==> src/rtl/pc_sequencer.sv <==
// Fetch/execute sequencer for the ProgramCounter, with a small CALL/RET return-address stack.
// Latency: control is issued the cycle after the handshake. InstrReady is high only in FETCH.
// Backpressure: InstrValid is ignored outside FETCH.
module pc_sequencer #(
    parameter int PC_WIDTH     = 16,
    parameter int OFFSET_WIDTH = 9,
    parameter int STACK_DEPTH  = 4
) (
    input  logic                    Clock,
    input  logic                    Reset,
    input  logic [PC_WIDTH-1:0]     CounterValue,
    input  logic                    InstrValid,
    output logic                    InstrReady,
    input  logic [2:0]              Opcode,
    input  logic [PC_WIDTH-1:0]     Target,
    input  logic [OFFSET_WIDTH-1:0] BranchOffset,
    input  logic                    ZeroFlag,
    input  logic                    Resume,
    output logic [PC_WIDTH-1:0]     PCLoadValue,
    output logic                    PCLoadEnable,
    output logic [OFFSET_WIDTH-1:0] PCOffset,
    output logic                    PCOffsetEnable,
    output logic                    Halted,
    output logic                    StackFault
);
    localparam int SPW = $clog2(STACK_DEPTH);
    localparam logic [SPW:0] SP_FULL = (SPW+1)'(STACK_DEPTH);
    localparam logic [SPW:0] SP_ONE  = (SPW+1)'(1);
    localparam logic [PC_WIDTH-1:0] PC_ONE = PC_WIDTH'(1);

    localparam logic [2:0] OP_NOP  = 3'd0;
    localparam logic [2:0] OP_JMP  = 3'd1;
    localparam logic [2:0] OP_BR   = 3'd2;
    localparam logic [2:0] OP_BRZ  = 3'd3;
    localparam logic [2:0] OP_CALL = 3'd4;
    localparam logic [2:0] OP_RET  = 3'd5;
    localparam logic [2:0] OP_HALT = 3'd6;

    typedef enum logic [1:0] {ST_FETCH, ST_EXEC, ST_HALT} state_t;

    state_t                  state_q, state_d;
    logic [2:0]              opc_q, opc_d;
    logic [PC_WIDTH-1:0]     tgt_q, tgt_d;
    logic [OFFSET_WIDTH-1:0] off_q, off_d;
    logic [SPW:0]            sp_q, sp_d;
    logic                    fault_q, fault_d;
    logic [PC_WIDTH-1:0]     stack_q [STACK_DEPTH];
    logic [PC_WIDTH-1:0]     stack_d [STACK_DEPTH];

    logic                    ready;
    logic                    load_en;
    logic [PC_WIDTH-1:0]     load_val;
    logic                    off_en;
    logic [OFFSET_WIDTH-1:0] off_val;
    logic [SPW:0]            sp_dec;

    assign sp_dec = sp_q - SP_ONE;

    always_comb begin
        state_d  = state_q;
        opc_d    = opc_q;
        tgt_d    = tgt_q;
        off_d    = off_q;
        sp_d     = sp_q;
        fault_d  = fault_q;
        stack_d  = stack_q;
        ready    = 1'b0;
        load_en  = 1'b0;
        load_val = '0;
        off_en   = 1'b1;
        off_val  = '0;
        case (state_q)
            ST_FETCH: begin
                ready = 1'b1;
                if (InstrValid) begin
                    opc_d   = Opcode;
                    tgt_d   = Target;
                    off_d   = BranchOffset;
                    state_d = ST_EXEC;
                end
            end
            ST_EXEC: begin
                state_d = ST_FETCH;
                off_en  = 1'b0;
                case (opc_q)
                    OP_JMP: begin
                        load_en  = 1'b1;
                        load_val = tgt_q;
                    end
                    OP_BR: begin
                        off_en  = 1'b1;
                        off_val = off_q;
                    end
                    OP_BRZ: begin
                        if (ZeroFlag) begin
                            off_en  = 1'b1;
                            off_val = off_q;
                        end
                    end
                    OP_CALL: begin
                        if (sp_q == SP_FULL) begin
                            off_en  = 1'b1;
                            fault_d = 1'b1;
                            state_d = ST_HALT;
                        end else begin
                            stack_d[sp_q[SPW-1:0]] = CounterValue + PC_ONE;
                            sp_d     = sp_q + SP_ONE;
                            load_en  = 1'b1;
                            load_val = tgt_q;
                        end
                    end
                    OP_RET: begin
                        if (sp_q == '0) begin
                            off_en  = 1'b1;
                            fault_d = 1'b1;
                            state_d = ST_HALT;
                        end else begin
                            sp_d     = sp_dec;
                            load_en  = 1'b1;
                            load_val = stack_q[sp_dec[SPW-1:0]];
                        end
                    end
                    OP_HALT: begin
                        off_en  = 1'b1;
                        state_d = ST_HALT;
                    end
                    default: ;
                endcase
            end
            ST_HALT: begin
                if (Resume) begin
                    off_en  = 1'b0;
                    state_d = ST_FETCH;
                end
            end
            default: state_d = ST_FETCH;
        endcase
    end

    always_ff @(posedge Clock or negedge Reset) begin
        if (!Reset) begin
            state_q <= ST_FETCH;
            opc_q   <= OP_NOP;
            tgt_q   <= '0;
            off_q   <= '0;
            sp_q    <= '0;
            fault_q <= 1'b0;
            for (int i = 0; i < STACK_DEPTH; i++) stack_q[i] <= '0;
        end else begin
            state_q <= state_d;
            opc_q   <= opc_d;
            tgt_q   <= tgt_d;
            off_q   <= off_d;
            sp_q    <= sp_d;
            fault_q <= fault_d;
            stack_q <= stack_d;
        end
    end

    // Reset forces a PC hold on the outputs regardless of the registered state.
    assign InstrReady     = Reset & ready;
    assign PCLoadEnable   = Reset & load_en;
    assign PCLoadValue    = Reset ? load_val : '0;
    assign PCOffsetEnable = ~Reset | off_en;
    assign PCOffset       = Reset ? off_val : '0;
    assign Halted         = Reset & (state_q == ST_HALT);
    assign StackFault     = fault_q;
endmodule

==> config.mk <==
export PLATFORM = ihp-sg13g2
export DESIGN_NAME = pc_sequencer
export DESIGN_NICKNAME = d
export VERILOG_FILES = /design/src/rtl/pc_sequencer.sv
export SDC_FILE = /design/constraint.sdc
export NUM_CORES = 1
export LEC_CHECK = 0
export ABC_AREA = 1
export ABC_CLOCK_PERIOD_IN_PS = 2200
export BUFFER_PORTS_ARGS = -buffer_cell sg13g2_buf_1
export CAP_MARGIN = 20
export CORE_MARGIN = 25
export CORE_UTILIZATION = 29
export CTS_CLUSTER_SIZE = 4
export DETAILED_ROUTE_END_ITERATION = 6
export SETUP_SLACK_MARGIN = 0.4
export SLEW_MARGIN = 10
export SYNTH_ARGS = -nofsm -noshare
export SYNTH_HDL_FRONTEND = slang
export SYNTH_SLANG_ARGS = --single-unit
==> constraint.sdc <==
create_clock -name Clock -period 2.2 [get_ports Clock]
set_input_delay 0.44 -clock Clock [delete_from_list [all_inputs] [get_ports Clock]]
set_output_delay 0.44 -clock Clock [all_outputs]
set_load 0.02 [all_outputs]
==> ihp-sg13g2_excerpts/config.mk <==
# From ihp-sg13g2/config.mk (excerpt)
# A value set with ?= is a default, which the design's own settings replace.
export DONT_USE_CELLS += \
sg13g2_lgcp_1 \
sg13g2_sighold \
sg13g2_slgcp_1 \
sg13g2_dfrbp_2
export CORE_MARGIN ?= 17.5
export PLACE_DENSITY ?= 0.65
export MIN_ROUTING_LAYER    ?= Metal2
export MAX_ROUTING_LAYER    ?= Metal5
==> ihp-sg13g2_excerpts/tech.lef <==
# From ihp-sg13g2/lef/sg13g2_tech.lef (excerpt)
LAYER Metal1
  TYPE ROUTING ;
  DIRECTION HORIZONTAL ;
  PITCH 0.42 ;
  WIDTH 0.16 ;
END Metal1
LAYER Metal2
  TYPE ROUTING ;
  DIRECTION VERTICAL ;
  PITCH 0.48 ;
  WIDTH 0.20 ;
END Metal2
LAYER Metal3
  TYPE ROUTING ;
  DIRECTION HORIZONTAL ;
  PITCH 0.42 ;
  WIDTH 0.20 ;
END Metal3
LAYER Metal4
  TYPE ROUTING ;
  DIRECTION VERTICAL ;
  PITCH 0.48 ;
  WIDTH 0.20 ;
END Metal4
LAYER Metal5
  TYPE ROUTING ;
  DIRECTION HORIZONTAL ;
  PITCH 0.42 ;
  WIDTH 0.20 ;
END Metal5
# From ihp-sg13g2/lef/sg13g2_stdcell.lef (excerpt)
SITE CoreSite
  CLASS CORE ;
  SIZE 0.48 BY 3.78 ;
END CoreSite
==> ihp-sg13g2_excerpts/setRC.tcl <==
# From ihp-sg13g2/setRC.tcl (excerpt)
# kohm/um and pF/um, for estimates until the routed wires are extracted.
set_layer_rc -layer Metal2 -resistance 2.53519E-03 -capacitance 1.69121E-04
set_layer_rc -layer Metal3 -resistance 1.54329E-03 -capacitance 1.82832E-04
set_layer_rc -layer Metal4 -resistance 6.31424E-04 -capacitance 1.66454E-04
set_layer_rc -layer Metal5 -resistance 6.84051E-04 -capacitance 8.57431E-05
set_wire_rc -signal -resistance 2.07259E-03 -capacitance 1.73072E-04
set_wire_rc -clock -resistance 2.48603E-03 -capacitance 1.44812E-04
==> ihp-sg13g2_excerpts/cells.lib <==
/* Excerpt of the cell library that the flow read, with its values unchanged. It holds, for a
   selection of cell families, the type with the most total area after synthesis of the first run.
   It also covers part of the worst setup path after layout of the first run. Delay tables are given
   for some arcs of that path, cut to the rows and columns near its slews and loads. Where several
   tables fit an arc's edges, the slowest sets its delay; tables that set no delay on this path are
   left out. The other tables are samples, cut to their first index points. Other cells, attributes
   and tables are omitted. */
/* ihp-sg13g2/lib/sg13g2_stdcell_typ_1p20V_25C.lib */
library (sg13g2_stdcell_typ_1p20V_25C) {
  delay_model : table_lookup;
  capacitive_load_unit (1,pf);
  leakage_power_unit : "1pW";
  time_unit : "1ns";
  voltage_unit : "1V";
  input_threshold_pct_fall : 50;
  input_threshold_pct_rise : 50;
  nom_temperature : 25;
  nom_voltage : 1.2;
  output_threshold_pct_fall : 50;
  output_threshold_pct_rise : 50;
  slew_lower_threshold_pct_fall : 20;
  slew_lower_threshold_pct_rise : 20;
  slew_upper_threshold_pct_fall : 80;
  slew_upper_threshold_pct_rise : 80;
  operating_conditions (sg13g2_stdcell_typ_1p20V_25C) {
    process : 1;
    temperature : 25;
    voltage : 1.2;
  }
  lu_table_template (TIMING_DELAY_7x7ds1) {
    variable_1 : input_net_transition;
    variable_2 : total_output_net_capacitance;
  }
  power_lut_template (passive_POWER_7x1ds1) {
    variable_1 : input_transition_time;
  }
  cell (sg13g2_a22oi_1) {
    area : 10.8486;
    cell_leakage_power : 138.865;
    pin (Y) {
      direction : "output";
      function : "!((A1*A2)+(B1*B2))";
      timing () {
        related_pin : "A2";
        timing_sense : negative_unate;
        timing_type : combinational;
        when : "(A1 * B1)";
        cell_rise (TIMING_DELAY_7x7ds1) {
          index_1 ("0.0186, 0.0966");
          index_2 ("0.001, 0.0234");
          values ( \
            "0.0613914, 0.19217", \
            "0.0914372, 0.225951" \
          );
        }
      }
    }
    pin (A1) {
      direction : "input";
      capacitance : 0.00310361;
    }
    pin (A2) {
      direction : "input";
      capacitance : 0.00309569;
    }
    pin (B1) {
      direction : "input";
      capacitance : 0.00303787;
    }
    pin (B2) {
      direction : "input";
      capacitance : 0.00301539;
    }
  }
  cell (sg13g2_buf_1) {
    area : 7.2576;
    pin (X) {
      direction : "output";
      function : "A";
      timing () {
        related_pin : "A";
        timing_sense : positive_unate;
        timing_type : combinational;
        cell_fall (TIMING_DELAY_7x7ds1) {
          index_1 ("0.0186, 0.0966, 0.174, 0.3294");
          index_2 ("0.001, 0.0234, 0.039, 0.0648");
          values ( \
            "0.0526983, 0.107891, 0.142774, 0.200168", \
            "0.0854813, 0.142136, 0.177085, 0.234525", \
            "0.105421, 0.163464, 0.198522, 0.256115", \
            "0.132725, 0.194589, 0.229552, 0.287209" \
          );
        }
      }
    }
    pin (A) {
      direction : "input";
      capacitance : 0.00226339;
    }
  }
  cell (sg13g2_dfrbpq_1) {
    area : 48.9888;
    cell_leakage_power : 510.516;
    pin (Q) {
      direction : "output";
      function : "IQ";
    }
    pin (CLK) {
      direction : "input";
      capacitance : 0.00276968;
      internal_power () {
        rise_power (passive_POWER_7x1ds1) {
          index_1 ("0.0186, 0.0966");
          values ( \
            "0.0110468, 0.0106605" \
          );
        }
      }
    }
    pin (D) {
      direction : "input";
      capacitance : 0.00141962;
    }
    pin (RESET_B) {
      direction : "input";
      capacitance : 0.00508666;
    }
    ff (IQ,IQN) {
      clear : "RESET_B'";
      clocked_on : "CLK";
      next_state : "D";
    }
  }
  cell (sg13g2_dfrbpq_2) {
    area : 50.8032;
    pin (Q) {
      direction : "output";
      function : "IQ";
      timing () {
        related_pin : "CLK";
        timing_sense : non_unate;
        timing_type : rising_edge;
        cell_fall (TIMING_DELAY_7x7ds1) {
          index_1 ("0.0186, 0.0966");
          index_2 ("0.001, 0.0468");
          values ( \
            "0.166796, 0.229169", \
            "0.204373, 0.266674" \
          );
        }
      }
    }
    pin (CLK) {
      direction : "input";
      capacitance : 0.00277906;
    }
    pin (D) {
      direction : "input";
      capacitance : 0.00142328;
    }
    pin (RESET_B) {
      direction : "input";
      capacitance : 0.00513072;
    }
    ff (IQ,IQN) {
      clear : "RESET_B'";
      clocked_on : "CLK";
      next_state : "D";
    }
  }
  cell (sg13g2_inv_2) {
    area : 7.2576;
    pin (Y) {
      direction : "output";
      function : "!(A)";
      timing () {
        related_pin : "A";
        timing_sense : negative_unate;
        timing_type : combinational;
        cell_fall (TIMING_DELAY_7x7ds1) {
          index_1 ("0.0186, 0.0966, 0.174");
          index_2 ("0.001, 0.0468, 0.078");
          values ( \
            "0.0173028, 0.0716669, 0.106156", \
            "0.0342181, 0.117249, 0.15504", \
            "0.0429622, 0.15119, 0.195612" \
          );
        }
      }
    }
    pin (A) {
      direction : "input";
      capacitance : 0.00567488;
    }
  }
  cell (sg13g2_mux2_1) {
    area : 18.144;
    cell_leakage_power : 246.339;
    pin (X) {
      direction : "output";
      function : "(!S*A0)+(S*A1)";
    }
    pin (A0) {
      direction : "input";
      capacitance : 0.00278055;
    }
    pin (A1) {
      direction : "input";
      capacitance : 0.00288461;
    }
    pin (S) {
      direction : "input";
      capacitance : 0.00505031;
    }
  }
  cell (sg13g2_nor2_1) {
    area : 7.2576;
    cell_leakage_power : 82.9235;
    pin (Y) {
      direction : "output";
      function : "!(A+B)";
    }
    pin (A) {
      direction : "input";
      capacitance : 0.00304068;
    }
    pin (B) {
      direction : "input";
      capacitance : 0.00291906;
    }
  }
  cell (sg13g2_nor2_2) {
    area : 10.8864;
    pin (Y) {
      direction : "output";
      function : "!(A+B)";
      timing () {
        related_pin : "B";
        timing_sense : negative_unate;
        timing_type : combinational;
        cell_rise (TIMING_DELAY_7x7ds1) {
          index_1 ("0.0186, 0.0966");
          index_2 ("0.001, 0.0234");
          values ( \
            "0.0310609, 0.0993172", \
            "0.0515849, 0.133242" \
          );
        }
      }
    }
    pin (A) {
      direction : "input";
      capacitance : 0.00580332;
    }
    pin (B) {
      direction : "input";
      capacitance : 0.00560432;
    }
  }
  cell (sg13g2_o21ai_1) {
    area : 9.072;
    pin (Y) {
      direction : "output";
      function : "!((A1+A2)*B1)";
      timing () {
        related_pin : "A2";
        timing_sense : negative_unate;
        timing_type : combinational;
        cell_rise (TIMING_DELAY_7x7ds1) {
          index_1 ("0.0186, 0.0966");
          index_2 ("0.001, 0.0234");
          values ( \
            "0.0584838, 0.216364", \
            "0.0878974, 0.251992" \
          );
        }
      }
    }
    pin (A1) {
      direction : "input";
      capacitance : 0.00337155;
    }
    pin (A2) {
      direction : "input";
      capacitance : 0.0033406;
    }
    pin (B1) {
      direction : "input";
      capacitance : 0.00320963;
    }
  }
}
# The excerpt's cells in the synthesized netlist of the first run
# synth_cell_usage
cell_type	count	total_area_um2
dfrbpq_1	98	4800.9
mux2_1	36	653.2
a22oi_1	49	531.6
nor2_1	66	479.0
o21ai_1	24	217.7
buf_1	26	188.7
nor2_2	1	10.9
other types (16)	177	1522.3
all cells	477	8404.3

# Cell delays on the worst setup path of the routed design of the first run
# With extracted wires. A load is pins plus wire; the timer also models wire resistance, so a delay can differ from the table's value at that load.
# layout_path_start
kind	register -> output
launch_clock_arrival_ns	0.2947
# layout_path_arcs
cell_type	pins	edge_in_out	input_wire_delay_ns	in_slew_ns	fanout	load_pF	cell_delay_ns
dfrbpq_2	CLK->Q	rise->fall	0.0000	0.0293	5	0.0306	0.2117
nor2_2	B->Y	fall->rise	0.0007	0.0594	4	0.0189	0.1018
inv_2	A->Y	rise->fall	0.0002	0.0975	5	0.0237	0.0754
o21ai_1	A2->Y	fall->rise	0.0001	0.0564	2	0.0139	0.1651
nand2_2	B->Y	rise->fall	0.0002	0.1679	3	0.0286	0.1476
buf_1	A->X	fall->fall	0.0003	0.1105	1	0.0063	0.1024
a22oi_1	A2->Y	fall->rise	0.0001	0.0314	1	0.0041	0.0846
nor2_1	B->Y	rise->fall	0.0000	0.0778	1	0.0055	0.0523
buf_1	A->X	fall->fall	0.0001	0.0430	1	0.0343	0.1422
# layout_capture
arrival_ns	1.3808
t_required_ns	1.7600
path_slack_ns	0.3792

==> qor.yml, run 1 <==
floorplan:
  io_pins: 79
  fp.dieH_um: 220
  rows: 44
  die-area_um2: 48500
  core_um2: 28200
  taps: 0
  start_util_pct: 29.8
  chipWidth_um: 220
route:
  drtAntennaViolNets: 0
  route.detailed.wl_per_inst_um: 28.5
  dr_wl_metal4_um: 126
  via_count: 3784
  drc_errors: 0
  dr.pass1.iters: 4
  dr_wl_metal3_um: 8290
  drt_wl_total_um: 18100
  viasPerCell: 5.98
  wl_metal2_um: 9650
  maxUsedRoutingLayer: "Metal4"
  first_iter_violations: 181
critical_path:
  cp.arrival_ns: 1.38
  path_buf_inv: 3
  slowest_delay_ns: 0.21
  regToRegSetupSlack_ns: 0.63
  critPathMaxFanout: 5
  cpMostUsedCell: "buf_1"
  cp-start-kind: "flip-flop"
  crit_family: "buffers and inverters"
  crit_path_top_delay_cell: "dfrbpq_2"
  path_cells: "nor2_2 -> inv_2 -> o21ai_1 -> nand2_2 -> buf_1 -> a22oi_1 -> nor2_1 -> buf_1"
  worstSetupPathType: "flip-flop to output pin"
  setup.worst_path.end_class: "output pin"
  required_ns: 1.76
synthesis:
  ys_warn_count: 1
  synthFlopType: "dfrbpq_1"
  ys_seq_area_share_pct: 57.1
  synth.most_common_cell: "dfrbpq_1"
  synthesis.nets: 526
  synth_cell_types: 23
  synth-seq-cells: 98
  synth_common_cells: "98 x dfrbpq_1, 66 x nor2_1, 53 x nand2_1"
  mappedNetlistArea_um2: 8410
  syn_inst: 477
  synth_top_area_cell: "dfrbpq_1"
  avgSynthCellArea_um2: 17.6
  yosysTopAreaCellShare_pct: 57.1
  yosys-top-cells-area: "dfrbpq_1 57%, mux2_1 7.8%, a22oi_1 6.3%, nor2_1 5.7%, nand2_1 4.6%"
pwr:
  p_per_area_nw_per_um2: 628
  finalPower_mw: 6.47
  vdd_drop_max_uv: 10800
  p_leak_nw: 1180
timing:
  fanout_violations: 1
  hold_ws_ns: 0.294
  grt_setup_unrepaired: "yes"
  finalCritPeriodShare_pct: 82.8
  hold_viol_final: 0
  fmax_ghz: 0.549
  min_period_ns: 1.82
  tightestPinTransition_ns: 0.256
  slew_headroom_pct: 89.8
  final-max-slew-violation-count: 0
  setup-violations-final: 0
  fin_skew_ns: 0.00571
global_routing:
  grt_pass1_vias: 4011
  antenna_found_initial: 0
  grt_pass1_wl_um: 27100
  global_route.overflow_total: 0
  grtUsageTotal_pct: 4.98
  grt_max_degree: 17
cts:
  postCtsHoldBufs: 0
  root_buffer: "buf_8"
  insertion_delay_ns: 0.30
  path_clk_slew_ns: 0.03
  clock_sinks: 98
  tritoncts: "built"
  h-tree-depth: 4
  cts_buffers: 17
  clockBufferDepth: 2
finish:
  nNetsFinal: 670
  area_growth_pct: 22.6
  seqCellArea_um2: 4800
  multi_input_area_um2: 3280
  num_antenna_cells: 0
  layout-drive-gt1-share_pct: 12.2
  nFillCells: 1775
placed_design:
  dp_hpwl_um: 14000
  io_buffers: 78
  gp_congestion: 0.515
outcome:
  status: "complete, but fails checks"
  violations: "max-fanout violations"
run:
  cap_viol_max_count: 0
worst_hold_path:
  min_path_type: "flip-flop to flip-flop"
==> metrics by stage <==
step | cell area [µm²] | std cells | setup WS, ns | TNS, ns | utilization [%]
floorplan | 8430 | 477 | 0.404 | 0 | -
finish | 10300 | 633 | 0.379 | 0 | 36.6
global placement | 9150 | 582 | 0.0918 | 0 | 32.5
global route | 10300 | 633 | 0.299 | 0 | 36.6
detailed placement | 9150 | 582 | -0.0269 | -0.119 | 32.5
CTS | 10100 | 620 | 0.376 | 0 | 35.8
==> sequential cells by signal, indices dropped and copies added, names as in the netlist <==
register / flops
stack_q: 64
tgt_q: 16
off_q: 9
opc_q: 3
sp_q: 3
state_q: 2
StackFault: 1
==> worst reg2reg max path, delay by kind of cell, from the launching register on <==
family / cells / stage delay [ns]
flip-flops: 1 / 0.19
multiplexers: 1 / 0.20
AO/OA/AOI/OAI: 1 / 0.11
buffers and inverters: 4 / 0.53
AND/OR/NAND/NOR: 3 / 0.42
==> report_power, final <==
group	total [mW]	switching, mW	internal, mW
logic	1.39	0.773	0.621
registers	3.43	0.222	3.21
clock network	1.65	0.539	1.11
total	6.47	1.53	4.94
==> cell usage in the layout, fill, tap and decap left out <==
| master | n |
|---|---|
| a21o_1 | 2 |
| nor2_2 | 7 |
| buf_4 | 4 |
| inv_1 | 41 |
| nor2b_1 | 2 |
| nand2_1 | 50 |
| a22oi_1 | 49 |
| inv_2 | 4 |
| nand2b_1 | 2 |
| buf_16 | 16 |
| a21oi_1 | 39 |
| mux2_1 | 36 |
| nor3_2 | 5 |
| xor2_1 | 4 |
| nor2_1 | 60 |
| nand3_1 | 7 |
| dfrbpq_2 | 2 |
| nor3_1 | 12 |
| buf_1 | 120 |
| nand3b_1 | 1 |
| buf_8 | 3 |
| nor2b_2 | 3 |
| a21oi_2 | 1 |
| nand2_2 | 5 |
| buf_2 | 27 |
| xnor2_1 | 9 |
| dfrbpq_1 | 96 |
| nand4_1 | 2 |
| o21ai_1 | 24 |
==> area by class of cell <==
class,count,area share [%]
repair buffers,153,11.8
multi-input cells,320,31.8
flip-flops and latches,98,46.6
clock inverters,14,0.739
inverters,31,1.71
clock buffers,17,7.27
==> path summary, 6_finish.rpt <==
check                      cells after the start   startpoint        endpoint
setup / recovery                               8      sp_q[1]  PCLoadValue[7]
hold / removal                                 2  stack_q[16]     stack_q[16]
setup reg to reg                               9     opc_q[2]     stack_q[49]
hold reg to reg                                2  stack_q[16]     stack_q[16]
max in group asynchronous                      5        Reset     stack_q[57]
min in group asynchronous                      2        Reset     stack_q[47]
==> logic make-up after synthesis <==
kind of cell | count (synthesis) | share of synthesized area [%]
AND/OR/NAND/NOR | 156 | 14.7
AO/OA/AOI/OAI | 115 | 13.5
flip-flops | 98 | 57.1
buffers and inverters | 59 | 4.64
multiplexers | 36 | 7.77
XOR/XNOR | 13 | 2.25
==> metal layers <==
metal	vias to the layer above	global-route usage (%)
Metal5	-	0
Metal4	0	0
Metal3	42	8.47
Metal2	1726	11.8
Metal1	2016	-
==> timing repair <==
item	in CTS	in global routing
resized for setup	24	35
setup buffers	7	13
pin swaps	4	21
endpoints found under the setup margin	36	50
Note: power is estimated with default switching activity, not from simulation.
==> inputs of run 2 (changes only) <==
Settings changed: ABC_CLOCK_PERIOD_IN_PS 2200 to 1800.
Clock period 2.2 ns to 1.8 ns, I/O delays scaled along.
==> run 2 against run 1 <==
Die area did not move. Critical path depth increased by 1. Non-clock buffer count rose by 53. Clock power grew 23%. Via count rose by 6.7%. First-iteration DRC count grew 40%. The run still ends with max-fanout violations unresolved. Largest power group unchanged. Worst setup slack got worse by 0.26 ns. Utilization is 3.5 points higher. Count of clock-buffer cells in the layout unchanged. Clock skew fell by 0.00078 ns. Combinational power increased by 39%.
==> qor.yml, run 2 (same netlist as run 1, synthesis figures left out) <==
floorplan:
  rows: 44
  die-area_um2: 48500
  chipWidth_um: 220
  io_pins: 79
  core_um2: 28200
  taps: 0
  fp.dieH_um: 220
  start_util_pct: 29.8
global_routing:
  grtUsageTotal_pct: 5.19
  grt_max_degree: 17
  grt_pass1_vias: 4083
  antenna_found_initial: 0
  grt_pass1_wl_um: 28300
  global_route.overflow_total: 0
finish:
  layout-drive-gt1-share_pct: 21.9
  nNetsFinal: 723
  largest_reg_flops: 64
  regMostFlops: "stack_q"
  final_cell_mix: "132 x buf_1, 93 x dfrbpq_1, 53 x nor2_1"
  layout_commonest_cell: "buf_1"
  area_growth_pct: 34.3
  nFillCells: 1705
  num_antenna_cells: 0
  top_regs: "stack_q x64, tgt_q x16, off_q x9"
timing:
  tns_ns: 0
  setup-violations-final: 0
  fmax_ghz: 0.595
  min_period_ns: 1.68
  grt_setup_unrepaired: "yes"
  fanout_violations: 1
  slew_headroom_pct: 90.5
  final-max-slew-violation-count: 0
  finalWorstSetupSlack_ns: 0.120
  tightestPinTransition_ns: 0.239
  hold_viol_final: 0
  fin_skew_ns: 0.00493
  finalCritPeriodShare_pct: 93.3
cts:
  root_buffer: "buf_8"
  cts_buffers: 17
  tritoncts: "built"
  insertion_delay_ns: 0.30
  clockBufferDepth: 2
  path_clk_slew_ns: 0.03
  clock_sinks: 98
  h-tree-depth: 4
critical_path:
  r2r-end: "sp_q[2]"
  cp.arrival_ns: 1.32
  critPathMaxFanout: 4
  r2r-start: "sp_q[1]"
  cp-start-kind: "flip-flop"
  setup.worst_path.end_class: "output pin"
  required_ns: 1.44
  r2r_cells: 17
  worstSetupPathType: "flip-flop to output pin"
  regToRegSetupSlack_ns: 0.17
run:
  cap_viol_max_count: 0
route:
  via_count: 4038
  drt_wl_total_um: 19000
  dr.pass1.iters: 4
  first_iter_violations: 253
  route.detailed.wl_per_inst_um: 27.8
  viasPerCell: 5.89
  drc_errors: 0
  drtAntennaViolNets: 0
pwr:
  p_per_area_nw_per_um2: 722
  vdd_drop_max_uv: 8300
  p_leak_nw: 1140
worst_hold_path:
  min_from: "Opcode[2]"
  hold_end: "opc_q[2]"
  min_path_type: "input port to flip-flop"
  min_path_cells: 3
placed_design:
  io_buffers: 78
  post-place-ws_ns: -0.00934
  dp_hpwl_um: 14200
  gp_congestion: 0.518
outcome:
  status: "complete, but fails checks"
  violations: "max-fanout violations"
run 2: changes by cell type in the layout (fill, tap and decap cells not counted), sizes merged:
cell  before  now
buf      170  223
run 2: what timing repair did:
item,4_1_cts,5_1_grt
setup endpoints to repair,71,83
gates resized for setup,88,77
pin swaps,24,16
hold buffers,0,0
setup buffers,37,27
cloned,0,0
run 2: per-layer routing:
metal	share of wire (%)	up-vias	track usage [%]	wire length, µm
Metal1	-	2124	-	-
Metal2	53	1843	12.5	10000
Metal3	45	71	8.59	8540
Metal4	2.6	0	0.0546	494
Metal5	0	-	0	0
run 2: how the worst max path moves through the flow:
stage / startpoint / endpoint / slack, ns / cells after the start
finish: sp_q[1] / PCLoadEnable / 0.12 / 9
global route: sp_q[1] / PCLoadValue[11] / 0.02 / 8
detailed placement: CounterValue[1] / stack_q[30] / -0.009 / 9
global placement: CounterValue[1] / stack_q[46] / 0.04 / 9
CTS: sp_q[1] / PCLoadValue[13] / 0.14 / 8
floorplan: CounterValue[0] / stack_q[31] / 0.08 / 11
run 2: per-stage QoR:
step | instance area, µm² | util (%) | total power [mW] | cells | hold slack, ns
2_1_floorplan | 8450 | - | 5.21 | 477 | 0.268
3_3_place_gp | 9240 | 32.8 | 5.71 | 591 | 0.280
3_5_place_dp | 9240 | 32.8 | 5.74 | 591 | 0.286
4_1_cts | 10600 | 37.8 | 8.05 | 659 | 0.206
5_1_grt | 11300 | 40.1 | 8.53 | 686 | 0.200
6_report | 11300 | 40.1 | 8.15 | 686 | 0.220
run 2: worst max-delay path, stage by stage, from the launching register on:
cell	delay (ns)
dfrbpq_2	0.20
nor2_2	0.09
inv_2	0.06
o21ai_1	0.14
buf_1	0.10
buf_1	0.06
buf_2	0.07
nor2b_2	0.11
a21oi_2	0.08
buf_8	0.09
run 2: area by class of cell:
cell class                 instances  area, µm²  share of cell area, %
clock inverter                    14       76.2                  0.675
sequential                        98       4810                   42.6
timing repair buffer             206       2070                   18.3
multi-input combinational        320       3390                   30.0
inverter                          31        196                   1.74
clock buffer                      17        749                   6.64
run 2: power breakdown:
| group | switching (mW) | internal (mW) |
|---|---|---|
| clock | 0.678 | 1.35 |
| combinational | 1.01 | 0.915 |
| sequential | 0.266 | 3.93 |
| total | 1.96 | 6.20 |
==> inputs of run 3 (changes only) <==
Settings changed: ABC_AREA 1 to default, MAX_ROUTING_LAYER from default to Metal4.
==> run 3 against run 2 <==
The flow still finishes with violations (max-fanout violations). Register-to-register slack better by 0.32 ns. Wire length down 1.3%. Clock skew up 0.0013 ns. Combinational power about the same. Count of clock-buffer cells in the layout unchanged. Via count down 4.5%. Worst setup slack worse by 0.00082 ns. Global-route usage up 1.6 points. Die area up 7.8%. Cell count down 6.3%. First-iteration DRC count down 37%. Highest routed layer unchanged.
==> qor.yml, run 3 <==
outcome:
  status: "complete, but fails checks"
  violations: "max-fanout violations"
finish:
  nFillCells: 1939
  num_antenna_cells: 0
  layout_commonest_cell: "buf_1"
  multi_input_area_um2: 3860
  seqCellArea_um2: 4810
  final_area_um2: 11400
  regMostFlops: "stack_q"
  largest_reg_flops: 64
  nNetsFinal: 680
  top_regs: "stack_q x64, tgt_q x16, off_q x9"
  area_growth_pct: 23.1
  finalNonFillerCells: 643
  final_cell_mix: "103 x buf_1, 91 x dfrbpq_1, 42 x buf_2"
  fin_util_pct: 36.8
  layout-drive-gt1-share_pct: 24.6
synthesis:
  synth_cell_types: 30
  ys_seq_area_share_pct: 51.9
  synthFlopType: "dfrbpq_1"
  synth_compound_area_share_pct: 10.8
  synth_common_cells: "98 x dfrbpq_1, 42 x nand2_1, 39 x nor2_1, 39 x o21ai_1, 34 x a21oi_1"
  synth.most_common_cell: "dfrbpq_1"
  yosys-top-cells-area: "dfrbpq_1 52%, mux4_1 6.6%, mux2_1 5.5%, o21ai_1 3.8%, a21oi_1 3.3%"
  synthSimpleGateAreaFrac_pct: 15.5
  synthXorXnorAreaFrac_pct: 2.51
  synth_mux_area_share_pct: 12.1
  yosysTopAreaCellShare_pct: 51.9
  mappedNetlistArea_um2: 9260
  avgSynthCellArea_um2: 19.5
  ys_warn_count: 1
  synth-seq-cells: 98
  syn_inst: 474
  synthesis.nets: 523
  synth_comb_area_leader: "simple AND/OR/NAND/NOR gates"
  synth_top_area_cell: "dfrbpq_1"
worst_hold_path:
  min_path_type: "input port to flip-flop"
  min_from: "Opcode[0]"
route:
  wl_metal2_um: 9350
  via_count: 3857
  viasPerCell: 6.00
  route.detailed.wl_per_inst_um: 29.2
  drtAntennaViolNets: 0
  drc_errors: 0
  drt_wl_total_um: 18800
  first_iter_violations: 160
  dr_wl_metal4_um: 262
  dr.pass1.iters: 4
  dr_wl_metal3_um: 9190
timing:
  tightestPinTransition_ns: 0.328
  fin_skew_ns: 0.00623
  tns_ns: 0
  min_period_ns: 1.68
  fmax_ghz: 0.595
  hold_ws_ns: 0.244
  finalCritPeriodShare_pct: 93.4
  setup-violations-final: 0
  fanout_violations: 1
  finalWorstSetupSlack_ns: 0.119
  slew_headroom_pct: 86.9
  final-max-slew-violation-count: 0
  hold_viol_final: 0
  grt_setup_unrepaired: "yes"
cts:
  postCtsHoldBufs: 0
  clockBufferDepth: 2
  insertion_delay_ns: 0.30
  root_buffer: "buf_8"
  tritoncts: "built"
  clock_sinks: 98
  cts_buffers: 17
  path_clk_slew_ns: 0.03
  h-tree-depth: 4
critical_path:
  required_ns: 1.44
  cp.arrival_ns: 1.32
  critPathMaxFanout: 4
  worstSetupPathType: "flip-flop to output pin"
  crit_path_end: "PCLoadValue[15]"
  r2r-start: "state_q[1]"
  r2r-end: "stack_q[21]"
  critPathLaunch: "sp_q[1]"
  regToRegSetupSlack_ns: 0.49
  r2r_cells: 9
  setup.worst_path.end_class: "output pin"
  cp-start-kind: "flip-flop"
global_routing:
  grt_pass1_wl_um: 28400
  global_route.overflow_total: 0
  grt_max_degree: 17
  grtUsageTotal_pct: 6.75
  antenna_found_initial: 0
  grt_pass1_vias: 4155
pwr:
  finalPower_mw: 8.26
  p_leak_nw: 1310
  p_per_area_nw_per_um2: 725
  vdd_drop_max_uv: 7720
placed_design:
  dp_cells: 582
  gp_congestion: 0.682
  postPlaceCellArea_um2: 9790
  dp_hpwl_um: 14200
  post-place-ws_ns: 0.0836
  io_buffers: 78
floorplan:
  die-area_um2: 52300
  rows: 46
  taps: 0
  core_um2: 31000
  fp.dieH_um: 229
  start_util_pct: 29.9
  chipWidth_um: 229
  io_pins: 79
run:
  cap_viol_max_count: 0
-- run 3: cell types whose count changed after synthesis, moves of 10 or more --
| cell | delta |
|---|---|
| nor3_1 | -10 |
| buf_8 | +12 |
| mux4_1 | +16 |
| nor2_2 | +19 |
| a22oi_1 | -47 |
| and2_1 | +13 |
| nor2_1 | -27 |
| o21ai_1 | +15 |
| nand2_1 | -11 |
| buf_1 | -18 |
| a21oi_2 | +18 |
-- run 3: metal layers --
metal / share of wire, % / track usage (%) / vias to the layer above
Metal3: 49 / 8.48 / 55
Metal5: 0 / - / -
Metal1: - / - / 2053
Metal4: 1.4 / 0 / 0
Metal2: 50 / 11.3 / 1749
-- run 3: worst max-delay path, stage by stage, from the launching register on --
cell and delay, ns:
dfrbpq_2 0.22, buf_2 0.11, nor3_2 0.06, nor4_2 0.15, buf_1 0.14, buf_8 0.09, nand2_1 0.05, o21ai_1 0.06
buf_2 0.14
-- run 3: logic make-up (layout without fill, tap and decap cells) --
family | Yosys count | in the layout
buf+inv | 60 | 229
flops | 98 | 98
xor+xnor | 16 | 16
compound gates | 97 | 97
mux | 44 | 44
simple gates | 159 | 159
-- run 3: worst min-delay path by stage --
stage,endpoint,slack (ns),depth (start not counted)
3_3_place_gp,stack_q[14],0.27,2
4_1_cts,opc_q[0],0.22,2
6_report,opc_q[0],0.24,2
3_5_place_dp,stack_q[3],0.28,2
5_1_grt,opc_q[0],0.21,2
2_1_floorplan,stack_q[0],0.26,2
-- run 3: layout make-up --
class	count	area share (%)
inverter	23	1.11
sequential	98	42.2
clock buffer	17	6.57
timing repair buffer	175	15.6
multi-input combinational	316	33.9
clock inverter	14	0.669
-- run 3: power by group --
part | switching (mW) | total [mW] | internal [mW]
clock network | 0.672 | 2.03 | 1.35
logic | 0.883 | 1.96 | 1.08
registers | 0.304 | 4.27 | 3.97
-- run 3: what timing repair did --
item                       CTS  global route
setup endpoints to repair   89            79
setup buffers               24             6
pin swaps                   18             7
resized for setup           93            23
